$ cat config.mk
export PLATFORM = asap7
export DESIGN_NAME = ghost_motion_ctrl_flat
export DESIGN_NICKNAME = d
export VERILOG_FILES = /design/src/rtl/ghost_motion_ctrl_if.sv /design/src/rtl/ghost_motion_ctrl.sv /design/src/flat_wrapper.sv
export SDC_FILE = /design/constraint.sdc
export NUM_CORES = 1
export LEC_CHECK = 0
export BUFFER_PORTS_ARGS = -buffer_cell BUFx2_ASAP7_75t_R
export CAP_MARGIN = 40
export CORE_ASPECT_RATIO = 1.25
export CORE_MARGIN = 1
export CORE_UTILIZATION = 55
export CORNER = TC
export DETAILED_ROUTE_END_ITERATION = 16
export GPL_TIMING_DRIVEN = 0
export PLACE_DENSITY = 0.81
export SETUP_SLACK_MARGIN = 5.0
export SLEW_MARGIN = 15
export SYNTH_ARGS = -nofsm -noshare
export SYNTH_HDL_FRONTEND = slang
export SYNTH_SLANG_ARGS = --single-unit
$ cat constraint.sdc
# times in ps, capacitances in fF
create_clock -name clk -period 2150 [get_ports clk]
set_clock_uncertainty 10 [all_clocks]
set_input_delay 0 -clock clk [delete_from_list [all_inputs] [get_ports clk]]
set_output_delay 0 -clock clk [all_outputs]
set_load 10 [all_outputs]
$ cat src/rtl/ghost_motion_ctrl_if.sv
// Maze wall-map query port: the controller asks about one tile, the maze answers with a one-cycle ack.
interface ghost_motion_ctrl_if;
  logic       wall_req;
  logic [4:0] wall_tx;
  logic [4:0] wall_ty;
  logic       wall_ack;
  logic       wall_hit;

  modport master (output wall_req, wall_tx, wall_ty, input wall_ack, wall_hit);
  modport slave  (input wall_req, wall_tx, wall_ty, output wall_ack, wall_hit);
endinterface

$ cat src/rtl/ghost_motion_ctrl.sv
// Per-frame ghost mover: steps each enabled ghost one pixel and, on tile boundaries,
// probes the wall map and turns toward the free neighbour closest to its target tile.
module ghost_motion_ctrl #(
  parameter int unsigned TILE_W       = 8,
  parameter int unsigned MAZE_W_TILES = 28,
  parameter int unsigned MAZE_H_TILES = 31,
  parameter logic [8:0]  HOME_X       = 9'd96,
  parameter logic [8:0]  HOME_Y       = 9'd112
) (
  input  logic                       clk,
  input  logic                       rst,
  input  logic                       frame_tick,
  input  logic [3:0]                 enable,
  input  logic [8:0]                 pac_x,
  input  logic [8:0]                 pac_y,
  ghost_motion_ctrl_if.master        wall,
  output logic [8:0]                 x_red,
  output logic [8:0]                 y_red,
  output logic [8:0]                 x_pink,
  output logic [8:0]                 y_pink,
  output logic [8:0]                 x_blue,
  output logic [8:0]                 y_blue,
  output logic [8:0]                 x_orange,
  output logic [8:0]                 y_orange,
  output logic                       busy
);

  localparam int unsigned POS_W   = 9;
  localparam int unsigned TC_W    = 10;
  localparam int unsigned COST_W  = 7;
  localparam int unsigned TILE_SH = $clog2(TILE_W);
  localparam logic [POS_W-1:0]       X_WRAP  = POS_W'((MAZE_W_TILES - 1) * TILE_W);
  localparam logic [POS_W-1:0]       SUB_MSK = POS_W'(TILE_W - 1);
  localparam logic signed [TC_W-1:0] W_TILES = TC_W'(MAZE_W_TILES);
  localparam logic signed [TC_W-1:0] H_TILES = TC_W'(MAZE_H_TILES);

  localparam logic [1:0] DIR_UP    = 2'd0;
  localparam logic [1:0] DIR_LEFT  = 2'd1;
  localparam logic [1:0] DIR_DOWN  = 2'd2;
  localparam logic [1:0] DIR_RIGHT = 2'd3;

  typedef enum logic [2:0] {
    S_IDLE, S_SEL, S_PROBE, S_WAIT, S_CHOOSE, S_MOVE, S_NEXT
  } state_t;

  state_t           state_q, state_d;
  logic [1:0]       g_q, g_d;
  logic [1:0]       p_q, p_d;
  logic [3:0]       free_q, free_d;
  logic [POS_W-1:0] ptx_q, ptx_d, pty_q, pty_d;
  logic [POS_W-1:0] px_q [4];
  logic [POS_W-1:0] px_d [4];
  logic [POS_W-1:0] py_q [4];
  logic [POS_W-1:0] py_d [4];
  logic [1:0]       dir_q [4];
  logic [1:0]       dir_d [4];
  logic             wall_req_q, wall_req_d;
  logic [4:0]       wall_tx_q, wall_tx_d, wall_ty_q, wall_ty_d;
  logic             busy_q, busy_d;

  logic [POS_W-1:0]       cur_x, cur_y;
  logic [1:0]             cur_dir, rev_dir, best_dir;
  logic                   aligned, found, col_out, row_out;
  logic signed [TC_W-1:0] gtx, gty, pac_tx, pac_ty, ttx, tty, pnx, pny;
  logic signed [TC_W-1:0] nx [4];
  logic signed [TC_W-1:0] ny [4];
  logic [COST_W-1:0]      cost [4];
  logic [COST_W-1:0]      best_cost;
  logic [TC_W-1:0]        orange_dist;
  logic [3:0]             cand;

  function automatic logic [TC_W-1:0] absdiff(input logic signed [TC_W-1:0] a,
                                              input logic signed [TC_W-1:0] b);
    logic signed [TC_W-1:0] diff;
    diff = a - b;
    return (diff < 0) ? TC_W'(-diff) : TC_W'(diff);
  endfunction

  // Current ghost's tile, its target tile, and the four neighbour tiles with their costs
  always_comb begin
    cur_x   = px_q[g_q];
    cur_y   = py_q[g_q];
    cur_dir = dir_q[g_q];
    aligned = ((cur_x & SUB_MSK) == '0) && ((cur_y & SUB_MSK) == '0);
    gtx     = TC_W'(cur_x >> TILE_SH);
    gty     = TC_W'(cur_y >> TILE_SH);
    pac_tx  = TC_W'(ptx_q);
    pac_ty  = TC_W'(pty_q);
    orange_dist = absdiff(gtx, pac_tx) + absdiff(gty, pac_ty);
    ttx = pac_tx;
    tty = pac_ty;
    case (g_q)
      2'd2: begin
        ttx = W_TILES - 10'sd1;
        tty = H_TILES - 10'sd1;
      end
      2'd3: begin
        if (orange_dist <= TC_W'(8)) begin
          ttx = '0;
          tty = H_TILES - 10'sd1;
        end
      end
      default: ;
    endcase
    for (int d = 0; d < 4; d++) begin
      nx[d] = gtx;
      ny[d] = gty;
      case (2'(d))
        DIR_UP:    ny[d] = gty - 10'sd1;
        DIR_LEFT:  nx[d] = gtx - 10'sd1;
        DIR_DOWN:  ny[d] = gty + 10'sd1;
        default:   nx[d] = gtx + 10'sd1;
      endcase
      cost[d] = COST_W'(absdiff(nx[d], ttx) + absdiff(ny[d], tty));
    end
    pnx     = nx[p_q];
    pny     = ny[p_q];
    col_out = (pnx < 10'sd0) || (pnx >= W_TILES);
    row_out = (pny < 10'sd0) || (pny >= H_TILES);
  end

  // Cheapest non-reversing free direction; strict '<' keeps the earlier probe on ties
  always_comb begin
    rev_dir   = cur_dir + 2'd2;
    cand      = free_q & ~(4'b0001 << rev_dir);
    found     = 1'b0;
    best_dir  = rev_dir;
    best_cost = '1;
    for (int d = 0; d < 4; d++) begin
      if (cand[d] && (!found || (cost[d] < best_cost))) begin
        found     = 1'b1;
        best_dir  = 2'(d);
        best_cost = cost[d];
      end
    end
  end

  always_comb begin
    state_d    = state_q;
    g_d        = g_q;
    p_d        = p_q;
    free_d     = free_q;
    ptx_d      = ptx_q;
    pty_d      = pty_q;
    px_d       = px_q;
    py_d       = py_q;
    dir_d      = dir_q;
    wall_req_d = wall_req_q;
    wall_tx_d  = wall_tx_q;
    wall_ty_d  = wall_ty_q;
    busy_d     = busy_q;
    case (state_q)
      S_IDLE: begin
        if (frame_tick) begin
          ptx_d   = pac_x >> TILE_SH;
          pty_d   = pac_y >> TILE_SH;
          g_d     = 2'd0;
          busy_d  = 1'b1;
          state_d = S_SEL;
        end
      end
      S_SEL: begin
        if (!enable[g_q]) begin
          state_d = S_NEXT;
        end else if (!aligned) begin
          state_d = S_MOVE;
        end else begin
          free_d  = '0;
          p_d     = 2'd0;
          state_d = S_PROBE;
        end
      end
      S_PROBE: begin
        // Off the side is the tunnel (open); off the top or bottom is solid
        if (col_out || row_out) begin
          free_d[p_q] = col_out;
          if (p_q == 2'd3) state_d = S_CHOOSE;
          else             p_d     = p_q + 2'd1;
        end else begin
          wall_req_d = 1'b1;
          wall_tx_d  = 5'(pnx);
          wall_ty_d  = 5'(pny);
          state_d    = S_WAIT;
        end
      end
      S_WAIT: begin
        if (wall.wall_ack && wall_req_q) begin
          free_d[p_q] = ~wall.wall_hit;
          wall_req_d  = 1'b0;
          if (p_q == 2'd3) begin
            state_d = S_CHOOSE;
          end else begin
            p_d     = p_q + 2'd1;
            state_d = S_PROBE;
          end
        end
      end
      S_CHOOSE: begin
        if (found) begin
          dir_d[g_q] = best_dir;
          state_d    = S_MOVE;
        end else if (free_q[rev_dir]) begin
          dir_d[g_q] = rev_dir;
          state_d    = S_MOVE;
        end else begin
          state_d = S_NEXT;
        end
      end
      S_MOVE: begin
        case (cur_dir)
          DIR_UP:   py_d[g_q] = cur_y - 9'd1;
          DIR_LEFT: px_d[g_q] = (cur_x == '0) ? X_WRAP : cur_x - 9'd1;
          DIR_DOWN: py_d[g_q] = cur_y + 9'd1;
          default:  px_d[g_q] = (cur_x == X_WRAP) ? '0 : cur_x + 9'd1;
        endcase
        state_d = S_NEXT;
      end
      S_NEXT: begin
        if (g_q == 2'd3) begin
          busy_d  = 1'b0;
          state_d = S_IDLE;
        end else begin
          g_d     = g_q + 2'd1;
          state_d = S_SEL;
        end
      end
      default: state_d = S_IDLE;
    endcase
  end

  always_ff @(posedge clk or negedge rst) begin
    if (!rst) begin
      state_q    <= S_IDLE;
      g_q        <= '0;
      p_q        <= '0;
      free_q     <= '0;
      ptx_q      <= '0;
      pty_q      <= '0;
      wall_req_q <= 1'b0;
      wall_tx_q  <= '0;
      wall_ty_q  <= '0;
      busy_q     <= 1'b0;
      for (int i = 0; i < 4; i++) begin
        px_q[i]  <= HOME_X + POS_W'(TILE_W * i);
        py_q[i]  <= HOME_Y;
        dir_q[i] <= DIR_LEFT;
      end
    end else begin
      state_q    <= state_d;
      g_q        <= g_d;
      p_q        <= p_d;
      free_q     <= free_d;
      ptx_q      <= ptx_d;
      pty_q      <= pty_d;
      wall_req_q <= wall_req_d;
      wall_tx_q  <= wall_tx_d;
      wall_ty_q  <= wall_ty_d;
      busy_q     <= busy_d;
      px_q       <= px_d;
      py_q       <= py_d;
      dir_q      <= dir_d;
    end
  end

  assign wall.wall_req = wall_req_q;
  assign wall.wall_tx  = wall_tx_q;
  assign wall.wall_ty  = wall_ty_q;
  assign busy          = busy_q;
  assign x_red         = px_q[0];
  assign y_red         = py_q[0];
  assign x_pink        = px_q[1];
  assign y_pink        = py_q[1];
  assign x_blue        = px_q[2];
  assign y_blue        = py_q[2];
  assign x_orange      = px_q[3];
  assign y_orange      = py_q[3];

endmodule

$ cat src/flat_wrapper.sv
// flat-port wrapper written by rule: the top's interface ports become plain ports
module ghost_motion_ctrl_flat 
#(
  parameter int unsigned TILE_W       = 8,
  parameter int unsigned MAZE_W_TILES = 28,
  parameter int unsigned MAZE_H_TILES = 31,
  parameter logic [8:0]  HOME_X       = 9'd96,
  parameter logic [8:0]  HOME_Y       = 9'd112
)
  (clk, rst, frame_tick, enable, pac_x, pac_y, x_red, y_red, x_pink, y_pink, x_blue, y_blue, x_orange, y_orange, busy, wall_wall_req, wall_wall_tx, wall_wall_ty, wall_wall_ack, wall_wall_hit);
  ghost_motion_ctrl_if wall_i ();
  input  logic clk;
  input  logic rst;
  input  logic frame_tick;
  input  logic [3:0] enable;
  input  logic [8:0] pac_x;
  input  logic [8:0] pac_y;
  output logic [8:0] x_red;
  output logic [8:0] y_red;
  output logic [8:0] x_pink;
  output logic [8:0] y_pink;
  output logic [8:0] x_blue;
  output logic [8:0] y_blue;
  output logic [8:0] x_orange;
  output logic [8:0] y_orange;
  output logic busy;
  output wire logic [$bits(wall_i.wall_req)-1:0] wall_wall_req;
  output wire logic [$bits(wall_i.wall_tx)-1:0] wall_wall_tx;
  output wire logic [$bits(wall_i.wall_ty)-1:0] wall_wall_ty;
  input wire logic [$bits(wall_i.wall_ack)-1:0] wall_wall_ack;
  input wire logic [$bits(wall_i.wall_hit)-1:0] wall_wall_hit;
  assign wall_wall_req = wall_i.wall_req;
  assign wall_wall_tx = wall_i.wall_tx;
  assign wall_wall_ty = wall_i.wall_ty;
  assign wall_i.wall_ack = wall_wall_ack;
  assign wall_i.wall_hit = wall_wall_hit;
  ghost_motion_ctrl #(.TILE_W(TILE_W), .MAZE_W_TILES(MAZE_W_TILES), .MAZE_H_TILES(MAZE_H_TILES), .HOME_X(HOME_X), .HOME_Y(HOME_Y)) u_core (.clk(clk), .rst(rst), .frame_tick(frame_tick), .enable(enable), .pac_x(pac_x), .pac_y(pac_y), .wall(wall_i), .x_red(x_red), .y_red(y_red), .x_pink(x_pink), .y_pink(y_pink), .x_blue(x_blue), .y_blue(y_blue), .x_orange(x_orange), .y_orange(y_orange), .busy(busy));
endmodule
# ---- Word level (Yosys, flattened, before mapping)
# Cells that the tools add are included.
dict set report totals {
  reg_bits 115
  in_bits 27
  out_inout_bits 84
  elab_cells 236
}
dict set report op_classes {
  addsub 32
  order_cmp 23
  n_eq_ne 21
  n_shift 1
  n_mux 93
  n_bitwise 7
  n_reduce_logical 37
}
# operator count
set op_table {}
lappend op_table {{$bwmux W36} 4}
lappend op_table {{$pmux W36 S2} 2}
lappend op_table {{$lt A10 B1 Y1 const B} 7}
lappend op_table {{$mux W7} 9}
lappend op_table {{$mux W9} 7}
lappend op_table {{$mux W10} 6}
lappend op_table {{$neg A7 Y7} 6}
lappend op_table {{$bmux W10 S2} 2}
lappend op_table {{$bmux W9 S2} 2}
lappend op_table {{$mux W2} 15}
lappend op_table {{$add A7 B7 Y7} 4}
lappend op_table {{$sub A6 B6 Y7} 4}
lappend op_table {{$logic_not A9 Y1} 3}
lappend op_table {{$mux W3} 8}
lappend op_table {{$pmux W6 S2} 2}
lappend op_table {{$lt A7 B1 Y1 const B} 3}
lappend op_table {{$lt A7 B7 Y1} 3}
lappend op_table {{$pmux W3 S7} 1}
lappend op_table {{$ge A10 B6 Y1 const B} 2}
lappend op_table {{$neg A7 Y10} 2}
lappend op_table {{$add A9 B1 Y9 const B} 2}
lappend op_table {{$demux W9 S2} 1}
lappend op_table {{$sub A9 B1 Y9 const B} 2}
lappend op_table {{$bwmux W8} 2}
lappend op_table {{50 further kinds} 115}

# ---- Longest topological paths before layout
# Gate-level depths: netlist (run 1).
dict set report depth {
  depth_word 30
  mapped_depth 46
  depth_no_buf 41
}

# ---- Worst setup path after synthesis (run 1)
# No wires, ideal clock.
dict set report synth_timing {
  path_kind {reg-to-reg}
  start {register u_core.g_q[0]}
  end {register u_core.dir_q[0] in the netlist's numbering}
  setup_ps 8.3
  arrival_time_ps 1473.6
  required_ps 2131.7
  slack_ps 658.0
  path_stages_with_launch 43
  n_path_buf 4
  period_less_slack_ps 1492.0
  cell_sequence {DFFASRHQNx1 -> BUFx2 -> BUFx3 -> OA211x2 -> NOR2x1 -> INVx1 -> BUFx2 -> FAx1 -> BUFx2 -> NOR2x1 -> AO221x1 -> AO32x1 -> MAJx2 -> AO221x1 -> XOR2x2 -> AO211x2 -> AOI22x1 -> NAND2x1 -> [7 not listed] -> AO21x1 -> OA211x2 -> XNOR2x2 -> AND2x2 -> AOI21x1 -> INVx1 -> FAx1 -> FAx1 -> INVx1 -> AND2x2 -> OA21x2 -> OR4x1 -> OA211x2 -> AO21x2 -> XNOR2x1 -> OR5x1 -> OA21x2 -> OA21x2}
}
dict set report synth_via {
  elab_chain_cells 30
  elab_cells_between_ends 98
  cone_classes {26 x add/sub; 14 x order compare; 2 x eq/ne; 1 x shift; 40 x mux; 3 x bitwise; 12 x reduce/logical}
}
# element line_no
set synth_lines {}
lappend synth_lines {{start, declared} ghost_motion_ctrl.sv:47} ;# logic [1:0] g_q, g_d;
lappend synth_lines {{start signal, assigned} ghost_motion_ctrl.sv:250} ;# g_q <= g_d;
lappend synth_lines {{$not A2 Y3 (implied by the code)} --}
lappend synth_lines {{$bmux W9 S2, on equally long branches} {ghost_motion_ctrl.sv:81, ghost_motion_ctrl.sv:82}}
lappend synth_lines {{$mux W9, on equally long branches (2 in a row)} {ghost_motion_ctrl.sv:81, ghost_motion_ctrl.sv:82}}
lappend synth_lines {{$sub A6 B6 Y7} ghost_motion_ctrl.sv:75} ;# diff = a - b;
lappend synth_lines {{$neg A7 Y10 / $lt A7 B1 Y1 (equally long branches)} ghost_motion_ctrl.sv:76} ;# return (diff < 0) ? TC_W'(-diff) : TC_W'(diff);
lappend synth_lines {{$mux W10} ghost_motion_ctrl.sv:76}
lappend synth_lines {{$add A10 B10 Y10} ghost_motion_ctrl.sv:89} ;# orange_dist = absdiff(gtx, pac_tx) + absdiff(gty, pac_ty);
lappend synth_lines {{$le A10 B4 Y1} ghost_motion_ctrl.sv:98} ;# if (orange_dist <= TC_W'(8)) begin
lappend synth_lines {{[13 not listed]} --}
lappend synth_lines {{$logic_and A1 B1 Y1} ghost_motion_ctrl.sv:130} ;# if (cand[d] && (!found || (cost[d] < best_cost))) begin
lappend synth_lines {{$mux W7 / $mux W1 (equally long branches)} ghost_motion_ctrl.sv:130}
lappend synth_lines {{$lt A7 B7 Y1 / $logic_not A1 Y1 (equally long branches)} ghost_motion_ctrl.sv:130}
lappend synth_lines {{$logic_or A1 B1 Y1} ghost_motion_ctrl.sv:130}
lappend synth_lines {{$logic_and A1 B1 Y1} ghost_motion_ctrl.sv:130}
lappend synth_lines {{$mux W2 / $mux W1 (equally long branches)} ghost_motion_ctrl.sv:130}
lappend synth_lines {{$bwmux W8 / $reduce_bool A2 Y1 (equally long branches)} --}
lappend synth_lines {{$mux W8 / $reduce_and A2 Y1 (equally long branches)} --}
lappend synth_lines {{end signal, assigned} ghost_motion_ctrl.sv:261} ;# dir_q <= dir_d;
lappend synth_lines {{end, declared} ghost_motion_ctrl.sv:55} ;# logic [1:0] dir_q [4];
# Parallel ways exist; a longest one is shown, timed or not. The select of a mux whose other input is x is not followed.
# A chain may end at the register's enable or synchronous reset.

# ---- Worst setup path in the final report (run 1)
dict set report layout_timing {
  start {register u_core.g_q[0]}
  end {register u_core.dir_q[5] in the netlist's numbering}
}
# The elaborated chain is that of the path after synthesis.

==> impl_metrics.env, run 1 <==
export IMPL_cts_tree="done"
export IMPL_outcome="completed"
export IMPL_synthArstFlopShare_pct=100
export IMPL_synth_area_per_cell_um2=0.122
export IMPL_synth_ff_type="DFFASRHQNx1"
export IMPL_io_buffers=104
export IMPL_gp_congestion=0.622
export IMPL_worst_hold_path_endpoint="u_core.pty_q[2]"
export IMPL_postCtsResizedCells=0
export IMPL_whs_path_depth=7
export IMPL_tns_ps=0
export IMPL_ff2ff_path_depth=42
export IMPL_wl_m4_um=504
export IMPL_grt_remaining_overflow=0
export IMPL_cts_setup_buffers=0
export IMPL_m2_length_um=1490
export IMPL_clk_latency_ps=89
export IMPL_vias=15700
export IMPL_drv_slew=0
export IMPL_worstSetupPathType="reg2reg"
export IMPL_dr_pass1_iters=6
export IMPL_fmaxAchievable_mhz=591
export IMPL_via_per_inst=7.78
export IMPL_start_kind="flip-flop"
export IMPL_core_area_um2=338
export IMPL_hpwlAfterDp_um=3730
export IMPL_die_area_um2=419
export IMPL_wl_m3_um=2700
export IMPL_critPathMaxStageDelay_ps=122
export IMPL_initial_core_util_pct=55.5
export IMPL_critPathSlowestCell="FAx1"
export IMPL_setup_viol=0
export IMPL_netlist_instances=1542
export IMPL_ys_seq_area_share_pct=23.2
export IMPL_r2r_slack_ps=457
export IMPL_min_period_over_period_pct=78.7
export IMPL_root_buffer="BUFx4"
export IMPL_crit_path_end_kind="flip-flop"
export IMPL_grt_usage_pct=14.0
export IMPL_num_fill_cells=1666
export IMPL_r2r_end="u_core.dir_q[5]"
export IMPL_num_io_pins=111
export IMPL_r2r_start="u_core.g_q[0]"
export IMPL_syn_area_um2=188
export IMPL_path_max_fanout=10
export IMPL_grt_pass1_vias=14400
export IMPL_drv_cap=0
export IMPL_min_from="pac_y[5]"
export IMPL_cts_max_path_buffers=2
export IMPL_worst_path_buf_inv=9
export IMPL_clk_pin_slew_worst_paths_ps=15
export IMPL_die_y_um=22.7
export IMPL_die_x_um=18.5
export IMPL_required_ps=2207
export IMPL_ctsHtreeMaxLevel=4
export IMPL_arrival_ps=1750
export IMPL_final_nets=1916
export IMPL_slew_headroom_pct=48.9
export IMPL_finalCriticalPeriod_ps=1693
export IMPL_rsz0062_at_grt="no"
export IMPL_grt_first_pass_wirelength_um=7500
export IMPL_min_path_type="in2reg"
export IMPL_ys_types=49
export IMPL_num_rows=76
export IMPL_ys_seq_elements=115
export IMPL_hold_viol_final=0
export IMPL_holdBufCountCts=79
export IMPL_cts_sinks=115
export IMPL_critPathTopFamily="compound AO/OA/AOI/OAI gates"
export IMPL_drt_total_wl_um=4870
export IMPL_routedWlPerCell_um=2.41
export IMPL_grt_start_max_net_pins=45
export IMPL_drc=0
export IMPL_layout_drive_gt1_share_pct=43.1
export IMPL_syn_to_final_growth_pct=15.3
export IMPL_ys_warn_count=1
export IMPL_cts_buffers=17
export IMPL_drt_iter0_drc=470
export IMPL_antenna_cells=0
export IMPL_antenna_left=0
export IMPL_worstMarginPinSlew_ps=163
[metal layers]
layer	vias to the layer above	track usage, %	part of all wire [%]
M1	5736	-	-
M2	8630	28.8	31
M3	1243	32.2	55
M4	139	2.55	10
M5	0	3.89	3.6
M6	0	0	0
M7	-	0.0135	0
[worst max path at each step]
stage	to	slack (ps)	start	cells past startpoint
floorplan	u_core.dir_q[0]	658	u_core.g_q[0]	42
global placement	u_core.dir_q[4]	489	u_core.g_q[0]	42
detailed placement	u_core.dir_q[2]	474	u_core.g_q[0]	42
CTS	u_core.dir_q[5]	468	u_core.g_q[0]	42
global route	u_core.dir_q[4]	411	u_core.g_q[0]	42
finish	u_core.dir_q[5]	457	u_core.g_q[0]	42
[synth_stat cells (21+ instances only)]
master | number | share of area (%)
AO221x1 | 21 | 1.6
NAND2x1 | 172 | 8.0
AND3x1 | 36 | 1.7
DFFASRHQNx1 | 115 | 23
OA21x2 | 161 | 8.8
OAI21x1 | 21 | 1.3
XOR2x2 | 23 | 2.0
AO21x1 | 117 | 5.5
OR3x1 | 67 | 3.1
AND2x2 | 80 | 3.7
OA211x2 | 55 | 3.4
BUFx2 | 78 | 3.0
NOR2x1 | 61 | 2.8
AOI21x1 | 27 | 1.7
INVx1 | 173 | 4.0
XNOR2x2 | 79 | 6.8
OR2x2 | 47 | 2.2
FAx1 | 29 | 3.2
[worst min-delay path, stage by stage]
cell	delay [ps]
BUFx2	15
BUFx2	17
BUFx2	17
BUFx2	17
BUFx2	17
AO21x1	19
BUFx2	17
[final cells by class]
type | instances | area [um2] | area share, %
Tap cell | 152 | 4.43 | 2.05
Tie cell | 115 | 5.03 | 2.33
Buffer | 91 | 7.46 | 3.45
Timing Repair Buffer | 185 | 14.2 | 6.59
Multi-Input combinational cell | 1158 | 129 | 59.5
Clock inverter | 6 | 0.525 | 0.243
Clock buffer | 24 | 4.48 | 2.07
Sequential cell | 115 | 43.6 | 20.2
Inverter | 177 | 7.83 | 3.62
[layout by cell type, fill, tap and decap left out, drive strengths merged, types with 61 or more instances in the layout]
cell type,synthesis,final
BUF,91,300
INV,177,183
NAND2,173,173
OA21,161,161
AO21,119,119
DFFASRHQN,115,115
TIEHI,1,115
XNOR2,84,84
AND2,80,80
OR3,67,67
NOR2,61,61
[sequential cells by signal, indices dropped and copies added (netlist names), 8 cells and up]
register	flops
u_core.x_pink	9
u_core.y_orange	9
u_core.x_red	9
u_core.y_blue	9
u_core.y_pink	9
u_core.y_red	9
u_core.x_blue	9
u_core.dir_q	8
u_core.x_orange	9
[through the flow]
| step | cell area, um2 | setup slack, ps | hold WS [ps] | cells | util (%) |
|---|---|---|---|---|---|
| after global placement | 205 | 489 | 14.9 | 1912 | 60.6 |
| after CTS | 216 | 468 | 3.28 | 2023 | 64.0 |
| after floorplan | 193 | 658 | -36.7 | 1656 | - |
| after global routing | 216 | 411 | 3.84 | 2023 | 64.0 |
| final | 216 | 457 | 9.45 | 2023 | 64.0 |
| after detailed placement | 206 | 474 | 9.20 | 1914 | 60.8 |
[logic make-up (layout without fill, tap and decap cells)]
| logic type | count (synthesis) | in the layout | share of synthesized area (%) |
|---|---|---|---|
| xor gates and xnor gates | 107 | 107 | 9.18 |
| and+or+nand+nor | 518 | 518 | 25.2 |
| adders and majority gates | 48 | 48 | 4.48 |
| AOI/OAI and AO/OA | 485 | 485 | 29.7 |
| DFF | 115 | 115 | 23.2 |
| other | 1 | 115 | 0.0233 |
| buffers and inverters | 268 | 483 | 8.15 |
Power of run 1 is left out: the tool's default activity adds up to more than one toggle a clock period on the data nets, which glitch-free logic cannot reach.
==> run 2: changes to the inputs <==
==> constraint.sdc (replaced) <==
# times in ps, capacitances in fF
create_clock -name clk -period 1690 [get_ports clk]
set_clock_uncertainty 10 [all_clocks]
set_input_delay 0 -clock clk [delete_from_list [all_inputs] [get_ports clk]]
set_output_delay 0 -clock clk [all_outputs]
set_load 10 [all_outputs]
==> impl_metrics.env, run 2 (synthesis gave the netlist of run 1 again) <==
export IMPL_outcome="completed"
export IMPL_via_per_inst=7.77
export IMPL_min_from="pac_y[5]"
export IMPL_worst_path_buf_inv=7
export IMPL_num_rows=76
export IMPL_cts_sinks=115
export IMPL_setup_viol=0
export IMPL_grt_remaining_overflow=0
export IMPL_cts_max_path_buffers=2
export IMPL_ctsHtreeMaxLevel=4
export IMPL_ff2ff_path_depth=43
export IMPL_hold_viol_final=0
export IMPL_layout_drive_gt1_share_pct=43.3
export IMPL_gp_congestion=0.622
export IMPL_clk_latency_ps=89
export IMPL_grt_start_max_net_pins=45
export IMPL_critPathMaxStageDelay_ps=81
export IMPL_tns_ps=0
export IMPL_m2_length_um=1510
export IMPL_required_ps=1747
export IMPL_arrival_ps=1698
export IMPL_num_fill_cells=1664
export IMPL_cts_buffers=17
export IMPL_antenna_cells=0
export IMPL_crit_path_end_kind="flip-flop"
export IMPL_final_cell_mix="262 x BUFx2, 173 x INVx1, 172 x NAND2x1, 161 x OA21x2, 117 x AO21x1"
export IMPL_layout_commonest_cell="BUFx2"
export IMPL_critPathTopFamily="compound AO/OA/AOI/OAI gates"
export IMPL_clk_pin_slew_worst_paths_ps=15
export IMPL_drv_cap=0
export IMPL_post_route_worst_setup_slack_ps=49.0
export IMPL_whs_path_depth=7
export IMPL_holdWs_ps=9.36
export IMPL_placed_cell_area_um2=206
export IMPL_final_cell_area_um2=217
export IMPL_critPathSlowestCell="FAx1"
export IMPL_grt_first_pass_wirelength_um=7500
export IMPL_vias=15800
export IMPL_die_y_um=22.7
export IMPL_slew_headroom_pct=48.9
export IMPL_worstSetupPathType="reg2reg"
export IMPL_min_period_over_period_pct=97.1
export IMPL_dr_pass1_iters=4
export IMPL_num_io_pins=111
export IMPL_rsz0062_at_grt="no"
export IMPL_worst_hold_path_endpoint="u_core.pty_q[2]"
export IMPL_io_buffers=104
export IMPL_finalCriticalPeriod_ps=1641
export IMPL_antenna_left=0
export IMPL_post_place_ws_ps=14.4
export IMPL_drt_iter0_drc=470
export IMPL_cts_tree="done"
export IMPL_die_area_um2=419
export IMPL_wl_m4_um=486
export IMPL_drc=0
export IMPL_drt_total_wl_um=4880
export IMPL_final_nets=1922
export IMPL_multi_input_area_um2=129
export IMPL_root_buffer="BUFx4"
export IMPL_die_x_um=18.5
export IMPL_r2r_slack_ps=49
export IMPL_min_path_type="in2reg"
export IMPL_postCtsResizedCells=0
export IMPL_register_area_um2=43.6
export IMPL_routedWlPerCell_um=2.41
export IMPL_syn_to_final_growth_pct=15.6
export IMPL_cp_common_cell="OA211x2"
export IMPL_path_max_fanout=10
export IMPL_drv_slew=0
export IMPL_fmaxAchievable_mhz=609
export IMPL_hpwlAfterDp_um=3730
export IMPL_grt_pass1_vias=14400
export IMPL_topRoutingLayerUsed="M5"
export IMPL_start_kind="flip-flop"
export IMPL_r2r_start="u_core.g_q[0]"
export IMPL_wl_m3_um=2710
export IMPL_worstMarginPinSlew_ps=164
export IMPL_grt_usage_pct=14.0
export IMPL_core_area_um2=338
export IMPL_r2r_end="u_core.dir_q[5]"
export IMPL_initial_core_util_pct=55.5
## run 2: what timing repair did
item / in CTS / in global routing
setup buffers: 0 / 6
hold buffers: 79 / 0
hold endpoints to repair: 95 / 0
endpoints found under the setup margin: 0 / 8
## run 2: cell type report
cell class                      count  area share, %
Multi-Input combinational cell   1158           59.4
Clock inverter                      6          0.242
Sequential cell                   115           20.1
Tap cell                          152           2.04
Timing Repair Buffer              191           6.81
Clock buffer                       24           2.06
Tie cell                          115           2.32
Buffer                             91           3.44
Inverter                          177           3.61
## run 2: worst max path at each step
stage | depth (start not counted) | slack [ps] | to | startpoint
2_1_floorplan | 42 | 198 | u_core.dir_q[0] | u_core.g_q[0]
3_3_place_gp | 42 | 29 | u_core.dir_q[4] | u_core.g_q[0]
3_5_place_dp | 42 | 14 | u_core.dir_q[2] | u_core.g_q[0]
4_1_cts | 42 | 8 | u_core.dir_q[5] | u_core.g_q[0]
5_1_grt | 43 | 11 | u_core.dir_q[4] | u_core.g_q[0]
6_report | 43 | 49 | u_core.dir_q[5] | u_core.g_q[0]
## run 2: layer usage
metal | GRT usage (%) | vias to the layer above
M7 | 0.0135 | -
M6 | 0 | 0
M5 | 3.89 | 0
M4 | 2.55 | 148
M3 | 32.2 | 1231
M2 | 28.8 | 8636
M1 | - | 5747
## run 2: through the flow
stage | cells | utilization (%)
floorplan | 1656 | -
global placement | 1912 | 60.6
detailed placement | 1914 | 60.8
CTS | 2023 | 64.0
global route | 2029 | 64.2
finish | 2029 | 64.2
## run 2: worst register-to-register path, delay by kind of cell, from the launching register on
kind | cells | stage delay (ps)
AO/OA/AOI/OAI | 20 | 660
XOR/XNOR | 2 | 72
adder cells (fa/ha/maj) | 6 | 281
buffers and inverters | 7 | 257
flip-flops | 1 | 76
AND/OR/NAND/NOR | 8 | 265
Power of run 2 is left out for the same reason.
